The PDK used here is ASAP7 with modified .lib files: the timing, capacitance and power values were changed, while the .lef, .gds and wire RC files are unchanged. All results below are for the modified .lib, and differ from what the original PDK gives.

==> src/rtl/multiplier_slave_pkg.sv <==
// Shared constants for the multiplier bus slave: register offsets, FSM encoding,
// read-mux selects and the decoder strobe bundle.
package multiplier_pkg;

  localparam int DATA_W_DEF = 64;

  // Word offsets inside the low 8-word window; anything at 0x8 and above is reserved.
  localparam logic [2:0] ADDR_MULTIPLICAND = 3'h0;
  localparam logic [2:0] ADDR_MULTIPLIER   = 3'h1;
  localparam logic [2:0] ADDR_OPSTART      = 3'h2;
  localparam logic [2:0] ADDR_OPCLEAR      = 3'h3;
  localparam logic [2:0] ADDR_OPDONE       = 3'h4;
  localparam logic [2:0] ADDR_INTR_EN      = 3'h5;
  localparam logic [2:0] ADDR_RESULT_H     = 3'h6;
  localparam logic [2:0] ADDR_RESULT_L     = 3'h7;

  typedef enum logic [1:0] {
    S_IDLE = 2'b00,
    S_BUSY = 2'b01,
    S_DONE = 2'b10
  } slv_state_e;

  typedef enum logic [2:0] {
    RD_ZERO,
    RD_MCAND,
    RD_MPLIER,
    RD_START,
    RD_STATUS,
    RD_INTEN,
    RD_RESH,
    RD_RESL
  } rd_sel_e;

  typedef struct packed {
    logic mcand;
    logic mplier;
    logic start;
    logic clear;
    logic inten;
    logic rd;
  } dec_t;

endpackage

==> src/rtl/multiplier_slave_if.sv <==
// Bus + core-side signal bundle of the multiplier slave.
interface multiplier_slave_if #(
  parameter int DATA_W = multiplier_pkg::DATA_W_DEF,
  parameter int ADDR_W = 4
);
  logic                  s_sel;
  logic                  s_wr;
  logic [ADDR_W-1:0]     s_addr;
  logic [DATA_W-1:0]     s_din;
  logic [DATA_W-1:0]     s_dout;
  logic                  m_interrupt;
  logic [DATA_W-1:0]     multiplicand;
  logic [DATA_W-1:0]     multiplier;
  logic                  op_start;
  logic                  op_clear;
  logic                  op_done;
  logic [2*DATA_W-1:0]   result;

  modport slave (
    input  s_sel, s_wr, s_addr, s_din, op_done, result,
    output s_dout, m_interrupt, multiplicand, multiplier, op_start, op_clear
  );

  modport master (
    output s_sel, s_wr, s_addr, s_din, op_done, result,
    input  s_dout, m_interrupt, multiplicand, multiplier, op_start, op_clear
  );
endinterface

==> src/rtl/multiplier_slave_dec.sv <==
// Address decoder: per-register write strobes and the read-mux select.
module multiplier_slave_dec
  import multiplier_pkg::*;
#(
  parameter int ADDR_W = 4
) (
  input  logic              i_sel,
  input  logic              i_wr,
  input  logic [ADDR_W-1:0] i_addr,
  output dec_t              o_we,
  output rd_sel_e           o_rd_sel
);

  logic       w_hit;
  logic [2:0] w_off;

  assign w_off = i_addr[2:0];
  assign w_hit = (i_addr >> 3) == '0;

  always_comb begin
    o_we     = '0;
    o_rd_sel = RD_ZERO;
    o_we.rd  = i_sel & ~i_wr;
    if (i_sel && w_hit) begin
      case (w_off)
        ADDR_MULTIPLICAND: begin o_we.mcand  = i_wr; o_rd_sel = RD_MCAND;  end
        ADDR_MULTIPLIER:   begin o_we.mplier = i_wr; o_rd_sel = RD_MPLIER; end
        ADDR_OPSTART:      begin o_we.start  = i_wr; o_rd_sel = RD_START;  end
        ADDR_OPCLEAR:      o_we.clear = i_wr;
        ADDR_OPDONE:       o_rd_sel = RD_STATUS;
        ADDR_INTR_EN:      begin o_we.inten  = i_wr; o_rd_sel = RD_INTEN;  end
        ADDR_RESULT_H:     o_rd_sel = RD_RESH;
        ADDR_RESULT_L:     o_rd_sel = RD_RESL;
        default: ;
      endcase
    end
  end

endmodule

==> src/rtl/multiplier_slave.sv <==
// Register front end for the Booth multiplier core: operand/control registers,
// IDLE/BUSY/DONE sequencing, product capture, status readback and interrupt.
module multiplier_slave
  import multiplier_pkg::*;
#(
  parameter int DATA_W = DATA_W_DEF,
  parameter int ADDR_W = 4
) (
  input  logic                clk,
  input  logic                reset_n,
  multiplier_slave_if.slave   bus
);

  slv_state_e          r_state, w_state_nxt;
  logic [DATA_W-1:0]   r_mcand, r_mplier, r_res_h, r_res_l, r_dout;
  logic [DATA_W-1:0]   w_rdata;
  logic                r_inten, r_op_clear;
  dec_t                w_we;
  rd_sel_e             w_rd_sel;
  logic                w_clr, w_start, w_capture, w_busy, w_done_flag, w_op_start;

  multiplier_slave_dec #(.ADDR_W(ADDR_W)) u_dec (
    .i_sel    (bus.s_sel),
    .i_wr     (bus.s_wr),
    .i_addr   (bus.s_addr),
    .o_we     (w_we),
    .o_rd_sel (w_rd_sel)
  );

  assign w_clr       = w_we.clear & bus.s_din[0];
  assign w_start     = w_we.start & bus.s_din[0];
  assign w_busy      = (r_state == S_BUSY);
  assign w_done_flag = (r_state == S_DONE);
  assign w_op_start  = (r_state != S_IDLE);
  // Clear beats a completion landing on the same edge: nothing is captured.
  assign w_capture   = w_busy & bus.op_done & ~w_clr;

  always_ff @(posedge clk or negedge reset_n)
    if (!reset_n) r_state <= S_IDLE;
    else          r_state <= w_state_nxt;

  always_comb begin
    w_state_nxt = r_state;
    case (r_state)
      S_IDLE:  if (w_start) w_state_nxt = S_BUSY;
      S_BUSY:  if (bus.op_done) w_state_nxt = S_DONE;
      S_DONE:  ;
      default: w_state_nxt = S_IDLE;
    endcase
    if (w_clr) w_state_nxt = S_IDLE;
  end

  always_comb begin
    w_rdata = '0;
    case (w_rd_sel)
      RD_MCAND:  w_rdata = r_mcand;
      RD_MPLIER: w_rdata = r_mplier;
      RD_START:  w_rdata[0] = w_op_start;
      RD_STATUS: w_rdata[1:0] = {w_done_flag, w_busy};
      RD_INTEN:  w_rdata[0] = r_inten;
      RD_RESH:   w_rdata = r_res_h;
      RD_RESL:   w_rdata = r_res_l;
      default: ;
    endcase
  end

  always_ff @(posedge clk or negedge reset_n) begin
    if (!reset_n) begin
      r_mcand    <= '0;
      r_mplier   <= '0;
      r_inten    <= 1'b0;
      r_res_h    <= '0;
      r_res_l    <= '0;
      r_dout     <= '0;
      r_op_clear <= 1'b0;
    end else begin
      r_op_clear <= w_clr;
      // Operands are frozen while the core is iterating.
      if (w_we.mcand  && !w_busy) r_mcand  <= bus.s_din;
      if (w_we.mplier && !w_busy) r_mplier <= bus.s_din;
      if (w_we.inten)             r_inten  <= bus.s_din[0];
      if (w_clr) begin
        r_res_h <= '0;
        r_res_l <= '0;
      end else if (w_capture) begin
        {r_res_h, r_res_l} <= bus.result;
      end
      if (w_we.rd) r_dout <= w_rdata;
    end
  end

  assign bus.s_dout       = r_dout;
  assign bus.m_interrupt  = w_done_flag & r_inten;
  assign bus.multiplicand = r_mcand;
  assign bus.multiplier   = r_mplier;
  assign bus.op_start     = w_op_start;
  assign bus.op_clear     = r_op_clear;

endmodule

==> src/flat_wrapper.sv <==
// flat-port wrapper written by rule: the top's interface ports become plain ports
module multiplier_slave_flat import multiplier_pkg::*;
#(
  parameter int DATA_W = DATA_W_DEF,
  parameter int ADDR_W = 4
)
  (clk, reset_n, bus_s_sel, bus_s_wr, bus_s_addr, bus_s_din, bus_op_done, bus_result, bus_s_dout, bus_m_interrupt, bus_multiplicand, bus_multiplier, bus_op_start, bus_op_clear);
  multiplier_slave_if #(.DATA_W(DATA_W), .ADDR_W(ADDR_W)) bus_i ();
  input  logic clk;
  input  logic reset_n;
  input wire logic [$bits(bus_i.s_sel)-1:0] bus_s_sel;
  input wire logic [$bits(bus_i.s_wr)-1:0] bus_s_wr;
  input wire logic [$bits(bus_i.s_addr)-1:0] bus_s_addr;
  input wire logic [$bits(bus_i.s_din)-1:0] bus_s_din;
  input wire logic [$bits(bus_i.op_done)-1:0] bus_op_done;
  input wire logic [$bits(bus_i.result)-1:0] bus_result;
  output wire logic [$bits(bus_i.s_dout)-1:0] bus_s_dout;
  output wire logic [$bits(bus_i.m_interrupt)-1:0] bus_m_interrupt;
  output wire logic [$bits(bus_i.multiplicand)-1:0] bus_multiplicand;
  output wire logic [$bits(bus_i.multiplier)-1:0] bus_multiplier;
  output wire logic [$bits(bus_i.op_start)-1:0] bus_op_start;
  output wire logic [$bits(bus_i.op_clear)-1:0] bus_op_clear;
  assign bus_i.s_sel = bus_s_sel;
  assign bus_i.s_wr = bus_s_wr;
  assign bus_i.s_addr = bus_s_addr;
  assign bus_i.s_din = bus_s_din;
  assign bus_i.op_done = bus_op_done;
  assign bus_i.result = bus_result;
  assign bus_s_dout = bus_i.s_dout;
  assign bus_m_interrupt = bus_i.m_interrupt;
  assign bus_multiplicand = bus_i.multiplicand;
  assign bus_multiplier = bus_i.multiplier;
  assign bus_op_start = bus_i.op_start;
  assign bus_op_clear = bus_i.op_clear;
  multiplier_slave #(.DATA_W(DATA_W), .ADDR_W(ADDR_W)) u_core (.clk(clk), .reset_n(reset_n), .bus(bus_i));
endmodule
==> config.mk <==
export PLATFORM = asap7
export DESIGN_NAME = multiplier_slave_flat
export DESIGN_NICKNAME = d
export VERILOG_FILES = /design/src/rtl/multiplier_slave_pkg.sv /design/src/rtl/multiplier_slave_if.sv /design/src/rtl/multiplier_slave_dec.sv /design/src/rtl/multiplier_slave.sv /design/src/flat_wrapper.sv
export SDC_FILE = /design/constraint.sdc
export NUM_CORES = 1
export LEC_CHECK = 0
export BUFFER_PORTS_ARGS = -buffer_cell BUFx2_ASAP7_75t_R
export CAP_MARGIN = 20
export CORE_MARGIN = 2
export CORE_UTILIZATION = 50
export CORNER = TC
export CTS_CLUSTER_SIZE = 20
export DETAILED_ROUTE_END_ITERATION = 8
export PLACE_DENSITY = 0.79
export SLEW_MARGIN = 20
export SYNTH_ARGS = -nofsm -noshare
export SYNTH_HDL_FRONTEND = slang
export SYNTH_SLANG_ARGS = --single-unit
export TC_NLDM_LIB_FILES = /design/modified/asap7sc7p5t_AO_RVT_TT_nldm_211120.lib /design/modified/asap7sc7p5t_INVBUF_RVT_TT_nldm_220122.lib /design/modified/asap7sc7p5t_OA_RVT_TT_nldm_211120.lib /design/modified/asap7sc7p5t_SIMPLE_RVT_TT_nldm_211120.lib /design/modified/asap7sc7p5t_SEQ_RVT_TT_nldm_220123.lib
export TNS_END_PERCENT = 20
==> constraint.sdc <==
# times in ps, capacitances in fF
create_clock -name clk -period 290 [get_ports clk]
set_input_delay 58 -clock clk [delete_from_list [all_inputs] [get_ports clk]]
set_output_delay 58 -clock clk [all_outputs]
set_load 1 [all_outputs]
==> asap7_excerpts/config.mk <==
# Excerpt of asap7/config.mk
# The design's config.mk overrides what is set with ?=.
export DONT_USE_CELLS          = *x1p*_ASAP7* *xp*_ASAP7*
export DONT_USE_CELLS          += SDF* ICG*
export IO_PLACER_H             ?= M4
export IO_PLACER_V             ?= M5
export MIN_ROUTING_LAYER       ?= M2
export MIN_CLK_ROUTING_LAYER   ?= M4
export MAX_ROUTING_LAYER       ?= M7
==> asap7_excerpts/tech.lef <==
# Excerpt of asap7/lef/asap7_tech_1x_201209.lef
LAYER M2
  TYPE ROUTING ;
  DIRECTION HORIZONTAL ;
  WIDTH 0.018 ;
  PITCH 0.045 0.036 ;
END M2
LAYER M3
  TYPE ROUTING ;
  DIRECTION VERTICAL ;
  PITCH 0.036 ;
  WIDTH 0.018 ;
END M3
LAYER M4
  TYPE ROUTING ;
  DIRECTION HORIZONTAL ;
  PITCH 0.048 ;
  WIDTH 0.024 ;
END M4
LAYER M5
  TYPE ROUTING ;
  DIRECTION VERTICAL ;
  PITCH 0.048 ;
  WIDTH 0.024 ;
END M5
LAYER M6
  TYPE ROUTING ;
  DIRECTION HORIZONTAL ;
  PITCH 0.064 ;
  WIDTH 0.032 ;
END M6
LAYER M7
  TYPE ROUTING ;
  DIRECTION VERTICAL ;
  PITCH 0.064 ;
  WIDTH 0.032 ;
  TYPE ROUTING ;
  DIRECTION VERTICAL ;
END M7
# Excerpt of asap7/lef/asap7sc7p5t_28_R_1x_220121a.lef
SITE asap7sc7p5t
  CLASS CORE ;
  SIZE 0.054 BY 0.270 ;
END asap7sc7p5t
==> asap7_excerpts/setRC.tcl <==
# Excerpt of asap7/setRC.tcl
# Resistance in kohm and capacitance in fF, per um of wire. Final timing uses extracted values instead.
set_layer_rc -layer M2 -resistance 4.62311E-02 -capacitance 1.84542E-01
set_layer_rc -layer M3 -resistance 3.63251E-02 -capacitance 1.53955E-01
set_layer_rc -layer M4 -resistance 2.03083E-02 -capacitance 1.89434E-01
set_layer_rc -layer M5 -resistance 1.93005E-02 -capacitance 1.71593E-01
set_layer_rc -layer M6 -resistance 1.18619E-02 -capacitance 1.76146E-01
set_layer_rc -layer M7 -resistance 1.25311E-02 -capacitance 1.47030E-01
set_wire_rc -signal -resistance 3.23151E-02 -capacitance 1.73323E-01
set_wire_rc -clock -resistance 5.13971E-02 -capacitance 1.44549E-01
==> asap7_excerpts/modified/cells.lib <==
/* modified .lib: these are not the original PDK's values */
/* Excerpt of the modified library that the flow read. Cells: for some kinds of gate, the type with
   the most total area after synthesis of the first run. It also covers part of the worst setup path
   after synthesis of the first run. Some of that path's arcs have their delay table, with only the
   index points near the path's slews and loads. Of an arc's conditions, only those that set its
   delay on the path are kept. The other tables are samples, cut to their first index points. All
   files have the units and conditions of the first. Other cells, attributes and tables are omitted.
   */
/* /design/modified/asap7sc7p5t_AO_RVT_TT_nldm_211120.lib (modified) */
library (asap7sc7p5t_AO_RVT_TT_nldm_211120) {
  delay_model : table_lookup;
  capacitive_load_unit (1,ff);
  leakage_power_unit : "1pW";
  time_unit : "1ps";
  voltage_unit : "1V";
  input_threshold_pct_fall : 50;
  input_threshold_pct_rise : 50;
  nom_voltage : 0.7;
  output_threshold_pct_fall : 50;
  output_threshold_pct_rise : 50;
  slew_lower_threshold_pct_fall : 10;
  slew_lower_threshold_pct_rise : 10;
  slew_upper_threshold_pct_fall : 90;
  slew_upper_threshold_pct_rise : 90;
  lu_table_template (delay_template_7x7_x1) {
    variable_1 : input_net_transition;
    variable_2 : total_output_net_capacitance;
  }
  cell (AO21x1_ASAP7_75t_R) {
    area : 0.08748;
    leakage_power () {
      value : 82.5064;
    }
    pin (Y) {
      direction : output;
      function : "(A1 * A2) + (B)";
    }
    pin (A1) {
      direction : input;
      capacitance : 0.583826;
      rise_capacitance : 0.583826;
      fall_capacitance : 0.574853;
    }
    pin (A2) {
      direction : input;
      capacitance : 0.598521;
      rise_capacitance : 0.598521;
      fall_capacitance : 0.59809;
    }
    pin (B) {
      direction : input;
      capacitance : 0.599274;
      rise_capacitance : 0.592735;
      fall_capacitance : 0.599274;
    }
  }
  cell (AOI21x1_ASAP7_75t_R) {
    area : 0.11664;
    pin (Y) {
      direction : output;
      function : "(!A1 * !B) + (!A2 * !B)";
      timing () {
        related_pin : "B";
        timing_sense : negative_unate;
        timing_type : combinational;
        when : "(A1 * !A2)";
        cell_rise (delay_template_7x7_x1) {
          index_1 ("10, 20");
          index_2 ("0.36, 0.72, 1.44, 2.88");
          values ( \
            "10.4077, 11.8716, 14.8472, 20.6159", \
            "13.2079, 15.0294, 18.1023, 23.8049" \
          );
        }
      }
    }
    pin (A1) {
      direction : input;
      capacitance : 1.16815;
      rise_capacitance : 1.15377;
      fall_capacitance : 1.16815;
    }
    pin (A2) {
      direction : input;
      capacitance : 1.01145;
      rise_capacitance : 1.01145;
      fall_capacitance : 1.01059;
    }
    pin (B) {
      direction : input;
      capacitance : 1.19109;
      rise_capacitance : 1.19109;
      fall_capacitance : 1.18902;
    }
  }
}
/* /design/modified/asap7sc7p5t_INVBUF_RVT_TT_nldm_220122.lib (modified) */
library (asap7sc7p5t_INVBUF_RVT_TT_nldm_211120) {
  lu_table_template (delay_template_7x7_x1) {
    variable_1 : input_net_transition;
    variable_2 : total_output_net_capacitance;
  }
  cell (BUFx2_ASAP7_75t_R) {
    area : 0.0729;
    leakage_power () {
      value : 83.2199;
    }
    pin (Y) {
      direction : output;
      function : "A";
    }
    pin (A) {
      direction : input;
      capacitance : 0.55565;
      rise_capacitance : 0.55565;
      fall_capacitance : 0.555599;
    }
  }
  cell (BUFx6f_ASAP7_75t_R) {
    area : 0.1458;
    pin (Y) {
      direction : output;
      function : "A";
      timing () {
        related_pin : "A";
        timing_sense : positive_unate;
        timing_type : combinational;
        cell_fall (delay_template_7x7_x1) {
          index_1 ("20, 40, 80");
          index_2 ("5.76, 11.52, 23.04");
          values ( \
            "24.6528, 28.609, 35.6498", \
            "31.0824, 35.176, 42.2746", \
            "40.019, 44.2834, 51.5658" \
          );
        }
      }
    }
    pin (A) {
      direction : input;
      capacitance : 1.25098;
      rise_capacitance : 1.24976;
      fall_capacitance : 1.25098;
    }
  }
  cell (INVx1_ASAP7_75t_R) {
    area : 0.04374;
    leakage_power () {
      value : 45.5313;
    }
    pin (Y) {
      direction : output;
      function : "!A";
    }
    pin (A) {
      direction : input;
      capacitance : 0.762511;
      rise_capacitance : 0.762511;
      fall_capacitance : 0.762166;
    }
  }
  cell (INVx3_ASAP7_75t_R) {
    area : 0.0729;
    pin (Y) {
      direction : output;
      function : "!A";
      timing () {
        related_pin : "A";
        timing_sense : negative_unate;
        timing_type : combinational;
        cell_fall (delay_template_7x7_x1) {
          index_1 ("5, 10, 20");
          index_2 ("2.88, 5.76");
          values ( \
            "4.22744, 6.25146", \
            "5.3412, 7.3495", \
            "7.03219, 9.58099" \
          );
        }
      }
    }
    pin (A) {
      direction : input;
      capacitance : 2.17324;
      rise_capacitance : 2.17186;
      fall_capacitance : 2.17324;
    }
  }
}
/* /design/modified/asap7sc7p5t_OA_RVT_TT_nldm_211120.lib (modified) */
library (asap7sc7p5t_OA_RVT_TT_nldm_211120) {
  lu_table_template (delay_template_7x7_x1) {
    variable_1 : input_net_transition;
    variable_2 : total_output_net_capacitance;
  }
  power_lut_template (power_template_7x7_x1) {
    variable_1 : input_transition_time;
    variable_2 : total_output_net_capacitance;
  }
  cell (OA211x2_ASAP7_75t_R) {
    area : 0.11664;
    leakage_power () {
      value : 136.264;
    }
    pin (Y) {
      direction : output;
      function : "(A1 * B * C) + (A2 * B * C)";
      timing () {
        related_pin : "B";
        timing_sense : positive_unate;
        timing_type : combinational;
        when : "(A1 * A2 * C)";
        cell_fall (delay_template_7x7_x1) {
          index_1 ("10, 20");
          index_2 ("1.44, 2.88, 5.76");
          values ( \
            "35.7303, 39.6518, 45.8503", \
            "38.9317, 42.8342, 49.0747" \
          );
        }
      }
      internal_power () {
        related_pin : "C";
        when : "(!A1 * A2 * B)";
        rise_power (power_template_7x7_x1) {
          index_1 ("5, 10");
          index_2 ("1.44, 2.88, 5.76");
          values ( \
            "0.136838, 0.141333, 0.147076", \
            "0.135405, 0.140001, 0.146138" \
          );
        }
      }
    }
    pin (A1) {
      direction : input;
      capacitance : 0.624758;
      rise_capacitance : 0.618397;
      fall_capacitance : 0.624758;
    }
    pin (A2) {
      direction : input;
      capacitance : 0.661642;
      rise_capacitance : 0.661313;
      fall_capacitance : 0.661642;
    }
    pin (B) {
      direction : input;
      capacitance : 0.504079;
      rise_capacitance : 0.504079;
      fall_capacitance : 0.496063;
    }
    pin (C) {
      direction : input;
      capacitance : 0.517701;
      rise_capacitance : 0.517701;
      fall_capacitance : 0.506696;
    }
  }
}
/* /design/modified/asap7sc7p5t_SIMPLE_RVT_TT_nldm_211120.lib (modified) */
library (asap7sc7p5t_SIMPLE_RVT_TT_nldm_211120) {
  lu_table_template (delay_template_7x7_x1) {
    variable_1 : input_net_transition;
    variable_2 : total_output_net_capacitance;
  }
  power_lut_template (power_template_7x7_x1) {
    variable_1 : input_transition_time;
    variable_2 : total_output_net_capacitance;
  }
  cell (AND3x1_ASAP7_75t_R) {
    area : 0.08748;
    leakage_power () {
      value : 64.4864;
    }
    pin (Y) {
      direction : output;
      function : "(A * B * C)";
      timing () {
        related_pin : "A";
        timing_sense : positive_unate;
        timing_type : combinational;
        cell_rise (delay_template_7x7_x1) {
          index_1 ("5, 10");
          index_2 ("0.72, 1.44, 2.88");
          values ( \
            "20.808, 24.4013, 30.5465", \
            "22.039, 25.6773, 31.7519" \
          );
        }
      }
    }
    pin (A) {
      direction : input;
      capacitance : 0.831555;
      rise_capacitance : 0.830634;
      fall_capacitance : 0.831555;
    }
    pin (B) {
      direction : input;
      capacitance : 0.779751;
      rise_capacitance : 0.779751;
      fall_capacitance : 0.762952;
    }
    pin (C) {
      direction : input;
      capacitance : 0.778729;
      rise_capacitance : 0.778729;
      fall_capacitance : 0.760381;
    }
  }
  cell (NAND2x1_ASAP7_75t_R) {
    area : 0.08748;
    leakage_power () {
      value : 86.6737;
    }
    pin (Y) {
      direction : output;
      function : "(!A) + (!B)";
      timing () {
        related_pin : "A";
        timing_sense : negative_unate;
        timing_type : combinational;
        cell_rise (delay_template_7x7_x1) {
          index_1 ("5, 10, 20");
          index_2 ("0.72, 1.44, 2.88");
          values ( \
            "9.23562, 11.8738, 17.0193", \
            "10.7623, 13.4871, 18.6154", \
            "14.0181, 16.6915, 21.8834" \
          );
        }
      }
      internal_power () {
        related_pin : "B";
        rise_power (power_template_7x7_x1) {
          index_1 ("5, 10, 20");
          index_2 ("0.72, 1.44, 2.88");
          values ( \
            "0.124093, 0.129029, 0.133027", \
            "0.119211, 0.123078, 0.127552", \
            "0.114381, 0.117324, 0.121782" \
          );
        }
      }
    }
    pin (A) {
      direction : input;
      capacitance : 1.46547;
      rise_capacitance : 1.46547;
      fall_capacitance : 1.41188;
    }
    pin (B) {
      direction : input;
      capacitance : 1.46569;
      rise_capacitance : 1.46349;
      fall_capacitance : 1.46569;
    }
  }
  cell (NOR2x1_ASAP7_75t_R) {
    area : 0.08748;
    leakage_power () {
      value : 49.2377;
    }
    pin (Y) {
      direction : output;
      function : "(!A * !B)";
      timing () {
        related_pin : "A";
        timing_sense : negative_unate;
        timing_type : combinational;
        cell_rise (delay_template_7x7_x1) {
          index_1 ("5, 10");
          index_2 ("0.72, 1.44");
          values ( \
            "6.93212, 9.02769", \
            "8.05518, 10.1673" \
          );
        }
      }
    }
    pin (A) {
      direction : input;
      capacitance : 1.05143;
      rise_capacitance : 1.01193;
      fall_capacitance : 1.05143;
    }
    pin (B) {
      direction : input;
      capacitance : 1.06804;
      rise_capacitance : 1.06804;
      fall_capacitance : 1.06545;
    }
  }
  cell (OR5x1_ASAP7_75t_R) {
    area : 0.11664;
    leakage_power () {
      value : 54.5437;
    }
    pin (Y) {
      direction : output;
      function : "(A) + (B) + (C) + (D) + (E)";
      timing () {
        related_pin : "A";
        timing_sense : positive_unate;
        timing_type : combinational;
        cell_fall (delay_template_7x7_x1) {
          index_1 ("5, 10");
          index_2 ("0.72, 1.44, 2.88");
          values ( \
            "39.0155, 43.8342, 51.5448", \
            "39.8509, 44.6598, 52.3657" \
          );
        }
      }
    }
    pin (A) {
      direction : input;
      capacitance : 0.573494;
      rise_capacitance : 0.573494;
      fall_capacitance : 0.57198;
    }
    pin (B) {
      direction : input;
      capacitance : 0.52133;
      rise_capacitance : 0.508553;
      fall_capacitance : 0.52133;
    }
    pin (C) {
      direction : input;
      capacitance : 0.519487;
      rise_capacitance : 0.506343;
      fall_capacitance : 0.519487;
    }
    pin (D) {
      direction : input;
      capacitance : 0.520186;
      rise_capacitance : 0.507316;
      fall_capacitance : 0.520186;
    }
    pin (E) {
      direction : input;
      capacitance : 0.561598;
      rise_capacitance : 0.547795;
      fall_capacitance : 0.561598;
    }
  }
  cell (TIEHIx1_ASAP7_75t_R) {
    area : 0.04374;
    leakage_power () {
      value : 0.622551;
    }
    pin (H) {
      direction : output;
      function : "1";
    }
  }
}
/* /design/modified/asap7sc7p5t_SEQ_RVT_TT_nldm_220123.lib (modified) */
library (asap7sc7p5t_SEQ_RVT_TT_nldm_220123) {
  lu_table_template (delay_template_7x7) {
    variable_1 : input_net_transition;
    variable_2 : total_output_net_capacitance;
  }
  power_lut_template (passive_power_template_7x1) {
    variable_1 : input_transition_time;
  }
  cell (DFFASRHQNx1_ASAP7_75t_R) {
    area : 0.37908;
    leakage_power () {
      value : 199.103;
    }
    pin (QN) {
      direction : output;
      function : "IQN";
      timing () {
        related_pin : "CLK";
        timing_sense : non_unate;
        timing_type : rising_edge;
        cell_rise (delay_template_7x7) {
          index_1 ("5, 10, 20");
          index_2 ("0.72, 1.44");
          values ( \
            "54.3632, 59.861", \
            "56.1913, 61.6873", \
            "59.7481, 65.2624" \
          );
        }
      }
    }
    pin (CLK) {
      direction : input;
      capacitance : 0.620285;
      rise_capacitance : 0.620285;
      fall_capacitance : 0.617869;
      internal_power () {
        when : "(!D * !RESETN * !SETN * !QN)";
        rise_power (passive_power_template_7x1) {
          index_1 ("5, 10");
          values ( \
            "0.224292, 0.221851" \
          );
        }
      }
    }
    pin (D) {
      direction : input;
      capacitance : 0.75265;
      rise_capacitance : 0.75265;
      fall_capacitance : 0.748732;
    }
    pin (RESETN) {
      direction : input;
      capacitance : 0.991319;
      rise_capacitance : 0.991319;
      fall_capacitance : 0.988014;
    }
    pin (SETN) {
      direction : input;
      capacitance : 1.44646;
      rise_capacitance : 1.4435;
      fall_capacitance : 1.44646;
    }
    ff (IQN,IQNN) {
      clear : "!SETN";
      clocked_on : "CLK";
      next_state : "!D";
      preset : "!RESETN";
    }
  }
}
The following results are with the modified .lib, not the original.
# Use of the excerpt's cells after synthesis of the first run
[synth_cells_by_type]
columns = ["lib_cell", "n", "area_um2"]
rows = [
  ["DFFASRHQNx1", 324, 122.822],
  ["OA211x2", 192, 22.395],
  ["NAND2x1", 132, 11.547],
  ["AO21x1", 131, 11.460],
  ["NOR2x1", 130, 11.372],
  ["INVx1", 202, 8.835],
  ["AOI21x1", 62, 7.232],
  ["BUFx2", 69, 5.030],
  ["BUFx6f", 11, 1.604],
  ["OR5x1", 4, 0.467],
  ["AND3x1", 5, 0.437],
  ["INVx3", 1, 0.073],
  ["TIEHIx1", 1, 0.044],
  ["other types (12)", 118, 16.446],
  ["total", 1382, 219.764],
]

# Cell delays on the worst setup path before layout of the first run
# No wires, ideal clock.
[synth_path_start]
path_type = "in2reg"
input_arrival_ps = 58.0
[synth_path_arcs]
columns = ["lib_cell", "pins", "edges", "in_slew_ps", "output_load_fF", "cell_delay_ps", "out_arrival_ps"]
rows = [
  ["BUFx6f", "A->Y", "rise->rise", 0.0, 8.51, 18.3, 76.3],
  ["INVx3", "A->Y", "rise->fall", 17.6, 3.66, 7.3, 83.6],
  ["OR5x1", "A->Y", "fall->fall", 8.0, 1.25, 43.1, 126.6],
  ["BUFx6f", "A->Y", "fall->fall", 21.5, 8.56, 27.1, 153.7],
  ["BUFx4f", "A->Y", "fall->fall", 15.3, 7.03, 26.7, 180.3],
  ["OA222x2", "A2->Y", "fall->fall", 17.3, 0.50, 28.2, 208.5],
  ["OA211x2", "B->Y", "fall->fall", 10.2, 1.19, 35.1, 243.6],
  ["AOI21x1", "B->Y", "fall->rise", 14.3, 0.75, 13.4, 257.0],
]
[synth_path_end]
arrival_time_ps = 257.0
required_time_ps = 260.2
slack_ps = 3.2

The following results are with the modified .lib, not the original.
==> results.toml, run 1 <==
[timing]
rsz0062_at_grt = "yes"
fin_worst_skew_ps = 8.24
setup_ws_ps = -23.5
finalMaxSlewViolations = 0
worst_pin_slew_ps = 223
fin_setup_tns_ps = -44.4
hold_ws_ps = 7.38
relSlewSlack_pct = 30.2
fin_crit_ps = 314
fmax_mhz = 3190
timing.final.crit_share_pct = 108
hold_viol = 0
setup_viol = 2

[worst_setup_path]
critPathLaunchType = "flop"
crit_fanout = 3
ff2ff_path_depth = 5
r2r_slack_ps = 2
cp.arrival_ps = 256
rr_endpoint = "u_core.r_res_h[32]$_DFFE_PN0P_"
crit_type = "flop to output port"
endpoint_kind = "output port"
r2r_start = "u_core.r_state[0]$_DFFE_PN0P_"
worstPathRequired_ps = 232

[synthesis]
synth.avg_cell_area_um2 = 0.159
synth_ff_type = "DFFASRHQNx1"
ys_warn_count = 1
netlist_area_um2 = 220
synth_cells = 1382
seq_area_frac_synth_pct = 55.9
synth_most_common_cell = "DFFASRHQNx1"
yosysTopAreaCellShare_pct = 55.9
ys_types = 25
synth.top_cells.by_area = "DFFASRHQNx1 (56%), OA211x2 (10%), NAND2x1 (5.3%)"
synth_top_cell_by_area = "DFFASRHQNx1"
synthArstFlopShare_pct = 100
synth_common_cells = "DFFASRHQNx1 (324), INVx1 (202), OA211x2 (192)"
ys_seq_elements = 324

[pwr]
p_per_area_nw_per_um2 = 11800
vdd_drop_max_mv = 5.90
p_total_mw = 3.71
p_leak_nw = 156

[layout]
final_util_pct = 72.1
syn2layout_area_growth_pct = 42.6
stdcell_area_um2 = 313
antenna_cells = 0
regArea_um2 = 123
multiInputGateArea_um2 = 78.1
layout.cells.non_filler = 2740
nets = 2760
nFillCells = 1748
drive_gt1_share_pct = 48.8

[route]
via_count = 19851
viasPerCell = 7.24
routed_wl_um = 7170
drc = 0
firstDrtPassIters = 4
routedWlPerCell_um = 2.62
wl_m4_um = 1230
wl_m3_um = 3510
postRouteAntennaNets = 0
drtIter0Drc = 628
m2_length_um = 2000

[placed_design]
dp_hpwl_um = 4780
gp_congestion = 0.589
io_buffers = 395
placed_cells = 2242
dpl_cell_area_um2 = 270
pre_cts_ws_ps = -30.8

[floorplanning]
dieArea_um2 = 623
coreArea_um2 = 434
die_h_um = 25.0
rows = 77
die_width_um = 25.0
ios = 396
start_util_pct = 50.6

[clock_network]
clock-sinks = 324
cts_tree = "built"
htreeDepth = 2
clock_latency_ps = 113
numCtsBuffers = 44
clock_path_buffers = 3
clk_pin_slew_ps = 17
cts-root-buf = "BUFx4"

[worst_hold_path]
hold_end = "u_core.bus.multiplier[8]$_DFFE_PN0P_"
holdPathStages = 4
hold_path.class = "input pin to flop"
min_from = "bus_s_din[8]"

[status]
status = "complete, but fails checks"
violations = "setup timing"

[grt]
use_m4_pct = 4.81
gr-usage-m3_pct = 26.8
grt_pass1_wl_um = 10300
grt_pass1_vias = 17860
grt_max_degree = 54
grt.busiest_layer = "M2"
track_usage_pct = 13.0
grt_remaining_overflow = 0
grt.m2_usage_pct = 27.9

[job]
cap_violations = 0
[cells by family after synthesis]
family	Yosys count	share of synthesized area (%)
AOI/OAI and AO/OA	456	24.1
DFF	324	55.9
buffers and inverters	318	8.58
and+or+nand+nor	283	11.4
other	1	0.0199
[worst max-delay path: stages, from the launching register on]
cell	delay [ps]
DFFASRHQNx1	71
BUFx3	30
AND3x1	25
BUFx3	20
[how the worst max path moves through the flow]
stage | startpoint | endpoint | cells past startpoint
3_3_place_gp | bus_s_sel | u_core.bus.s_dout[32]$_DFFE_PN0P_ | 7
6_report | u_core.r_state[0]$_DFFE_PN0P_ | bus_m_interrupt | 3
5_1_grt | u_core.r_state[0]$_DFFE_PN0P_ | bus_m_interrupt | 3
3_5_place_dp | bus_s_addr[2] | u_core.bus.s_dout[27]$_DFFE_PN0P_ | 7
2_1_floorplan | bus_s_addr[0] | u_core.bus.s_dout[55]$_DFFE_PN0P_ | 8
4_1_cts | u_core.r_state[0]$_DFFE_PN0P_ | bus_m_interrupt | 3
[cell usage in the layout, fill, tap and decap left out]
cell type / netlist / routed
AO21x1: 131 / 131
AND2x2: 3 / 3
TIEHIx1: 1 / 324
INVx1: 202 / 202
INVx3: 1 / 5
AND5x1: 1 / 1
OR5x1: 4 / 4
OA211x2: 192 / 192
AND4x2: 0 / 1
OA222x2: 62 / 62
AOI22x1: 2 / 2
BUFx6f: 11 / 71
BUFx3: 22 / 93
OA21x2: 4 / 4
DFFASRHQNx1: 324 / 324
BUFx24: 0 / 1
BUFx12f: 0 / 4
NOR2x1: 130 / 130
AND3x2: 0 / 1
INVx2: 2 / 2
OAI22x1: 1 / 1
BUFx2: 69 / 771
AND3x1: 5 / 4
BUFx4f: 11 / 3
BUFx8: 0 / 41
OR3x1: 4 / 4
OA22x2: 2 / 2
BUFx10: 0 / 1
AND4x1: 4 / 3
NAND2x2: 0 / 1
AOI21x1: 62 / 62
BUFx4: 0 / 5
NAND2x1: 132 / 131
[routing by layer]
metal / vias to the layer above / part of all wire (%)
M7: - / 0
M6: 0 / 0.028
M2: 10580 / 28
M3: 2145 / 49
M5: 2 / 5.9
M4: 371 / 17
M1: 6753 / -
[sequential cells by signal (all words and copies together), names as in the netlist]
signal and flops:
u_core.bus.multiplicand 64, u_core.bus.s_dout 64, u_core.r_inten 1, u_core.r_res_h 64, u_core.bus.op_clear 1, u_core.bus.multiplier 64
u_core.r_res_l 64, u_core.r_state 2
[power breakdown]
group / total [mW] / internal, mW / switching, mW
sequential: 1.64 / 1.31 / 0.328
combinational: 1.03 / 0.499 / 0.529
clock: 1.05 / 0.457 / 0.590
[cell type report]
| type | instances | share of cell area (%) |
|---|---|---|
| Clock inverter | 4 | 0.0931 |
| Tie cell | 324 | 4.52 |
| Timing Repair Buffer | 921 | 23.7 |
| Clock buffer | 69 | 3.27 |
| Multi-Input combinational cell | 739 | 24.9 |
| Inverter | 205 | 2.88 |
| Tap cell | 154 | 1.43 |
| Sequential cell | 324 | 39.2 |
[timing repair]
action | in CTS | in global routing
cloned | 0 | 2
endpoints found under the setup margin | 2 | 48
pin swaps | 1 | 2
resized for setup | 1 | 52
endpoints found under the hold margin | 294 | 37
setup buffers | 0 | 10
hold buffers | 388 | 25
Power figures use the tool's default switching activity.
==> inputs of run 2 (changes only) <==
Settings changed: ABC_AREA set to 1, CORE_UTILIZATION 50 to 52.
The following results are with the modified .lib, not the original.
==> run 2 against run 1 <==
  * The flow still finishes with violations (setup timing)
  * Worst hold slack worse by 1.6 ps
  * Synthesized area up 26%
  * Setup slack better by 20 ps
  * Largest cell class is now multi-input gates
  * Highest routed layer is now M5
==> results.toml, run 2 <==
[clock_network]
cts_tree = "built"
cts-root-buf = "BUFx8"
clock_latency_ps = 103
htreeDepth = 1
clk_pin_slew_ps = 20
clock_path_buffers = 3
numCtsBuffers = 21
clock-sinks = 324

[synthesis]
synth_top_cell_by_area = "DFFASRHQNx1"
synth_common_cells = "NOR2x1 (346), DFFASRHQNx1 (324), INVx1 (274)"
seq_area_frac_synth_pct = 44.3
ys_types = 23
ys_seq_elements = 324
ys_warn_count = 1
netlist_area_um2 = 277
synth_most_common_cell = "NOR2x1"
synth_cells = 1876
yosysTopAreaCellShare_pct = 44.3
synth_ff_type = "DFFASRHQNx1"
synth.avg_cell_area_um2 = 0.148
synthArstFlopShare_pct = 100
synth.top_cells.by_area = "DFFASRHQNx1 (44%), NOR3x1 (15%), NOR2x1 (11%)"

[layout]
nets = 3017
syn2layout_area_growth_pct = 25.3
multiInputGateArea_um2 = 127
nFillCells = 2370
regArea_um2 = 123
layout.cells.non_filler = 2995
antenna_cells = 0
drive_gt1_share_pct = 36.2
mostFrequentLayoutCells = "BUFx2 (654), NOR2x1 (345), DFFASRHQNx1 (324), TIEHIx1 (324), INVx1 (270)"
mostFrequentLayoutCell = "BUFx2"

[route]
drc = 0
routed_wl_um = 7250
viasPerCell = 6.80
drtIter0Drc = 485
routedWlPerCell_um = 2.42
postRouteAntennaNets = 0
via_count = 20353
firstDrtPassIters = 4

[placed_design]
placed_cells = 2693
io_buffers = 395
dp_hpwl_um = 5230
pre_cts_ws_ps = 4.61
gp_congestion = 0.597

[floorplanning]
dieArea_um2 = 734
start_util_pct = 53.1
die_width_um = 27.1
coreArea_um2 = 522
die_h_um = 27.1
ios = 396
rows = 84

[timing]
setup_viol = 1
rsz0062_at_grt = "yes"
fmax_mhz = 3410
timing.final.crit_share_pct = 101
worst_pin_slew_ps = 171
hold_viol = 0
finalMaxSlewViolations = 0
setup_ws_ps = -3.01
relSlewSlack_pct = 46.7
fin_crit_ps = 293
fin_worst_skew_ps = 11.4
fin_setup_tns_ps = -3.01

[grt]
grt.busiest_layer = "M2"
grt_pass1_vias = 19037
track_usage_pct = 11.6
grt_pass1_wl_um = 11000
grt_remaining_overflow = 0
grt_max_degree = 66
grt.m2_usage_pct = 25.7
use_m4_pct = 2.96
gr-usage-m3_pct = 24.2

[job]
cap_violations = 0

[worst_setup_path]
cp.arrival_ps = 235
critPathLaunchType = "flop"
crit_fanout = 3
crit_type = "flop to output port"
worstPathRequired_ps = 232
endpoint_kind = "output port"

[worst_hold_path]
hold_path.class = "input pin to flop"

[pwr]
p_per_area_nw_per_um2 = 14800
vdd_drop_max_mv = 5.21
p_total_mw = 5.13
p_leak_nw = 154

[status]
violations = "setup timing"
status = "complete, but fails checks"
==> run 2: cell count changes after synthesis, sizes merged, moves of 19 or more <==
cell,delta
OA211,-192
OA222,-62
NOR3,+264
OA21,+125
AOI21,+67
NOR2,+221
INV,+76
BUF,+19
==> run 2: routing by layer <==
layer / share of wire, % / wire length, um
M2: 33 / 2420
M7: 0 / 0
M5: 5.6 / 406
M6: 0 / 0
M3: 49 / 3570
M4: 12 / 862
==> run 2: layout make-up <==
type,instances,area share [%]
Multi-Input combinational cell,1138,36.5
Sequential cell,324,35.4
Timing Repair Buffer,726,16.7
Tie cell,324,4.08
Inverter,281,3.59
Clock buffer,27,2.00
Tap cell,168,1.41
Clock inverter,7,0.252
==> run 2: power by group <==
group	internal, mW	leakage (nW)	switching [mW]
Clock	0.354	7.27	0.582
Combinational	0.859	107	1.13
Sequential	1.66	39.9	0.542
==> run 2: worst paths after layout <==
check / start / to / slack (ps) / cells after the start
worst max-delay path: u_core.r_state[0]$_DFFE_PN0P_ / bus_m_interrupt / -3 / 5
worst min-delay path: bus_s_din[52] / u_core.bus.multiplicand[52]$_DFFE_PN0P_ / 6 / 3
worst max register to register: u_core.r_state[0]$_DFFE_PN0P_ / u_core.bus.multiplicand[57]$_DFFE_PN0P_ / 2 / 8
worst min register to register: u_core.bus.s_dout[25]$_DFFE_PN0P_ / u_core.bus.s_dout[25]$_DFFE_PN0P_ / 65 / 3
max in group asynchronous: reset_n / u_core.r_res_l[3]$_DFFE_PN0P_ / 171 / 5
min in group asynchronous: reset_n / u_core.r_res_l[46]$_DFFE_PN0P_ / 8 / 3
==> run 2: per-stage QoR <==
step	util [%]	hold WS, ps	cell area (um2)
floorplan	-	35.6	291
global placement	61.2	65.2	319
detailed placement	61.2	65.1	319
CTS	66.3	0.274	346
global route	66.5	0.0841	347
finish	66.5	5.73	347
==> run 2: kinds of logic (layout without fill, tap and decap cells) <==
family                 Yosys count  after routing  share of synthesized area (%)
XOR/XNOR                         1              1                         0.0579
other                            1            324                         0.0158
AND/OR/NAND/NOR                749            749                           30.8
AO/OA/AOI/OAI                  388            388                           14.9
flip-flops                     324            324                           44.3
buffers and inverters          413           1041                           9.92
==> run 2: critical path: stages, from the launching register on <==
cell	delay [ps]
DFFASRHQNx1	68
INVx1	19
NOR2x1	10
INVx1	9
NOR2x1	10
BUFx3	23
==> run 2: repair_timing <==
action	CTS	global route
gates resized for setup	5	1
setup endpoints to repair	2	6
pin swaps	1	0
endpoints found under the hold margin	299	10
hold buffers	255	7
setup buffers	3	1
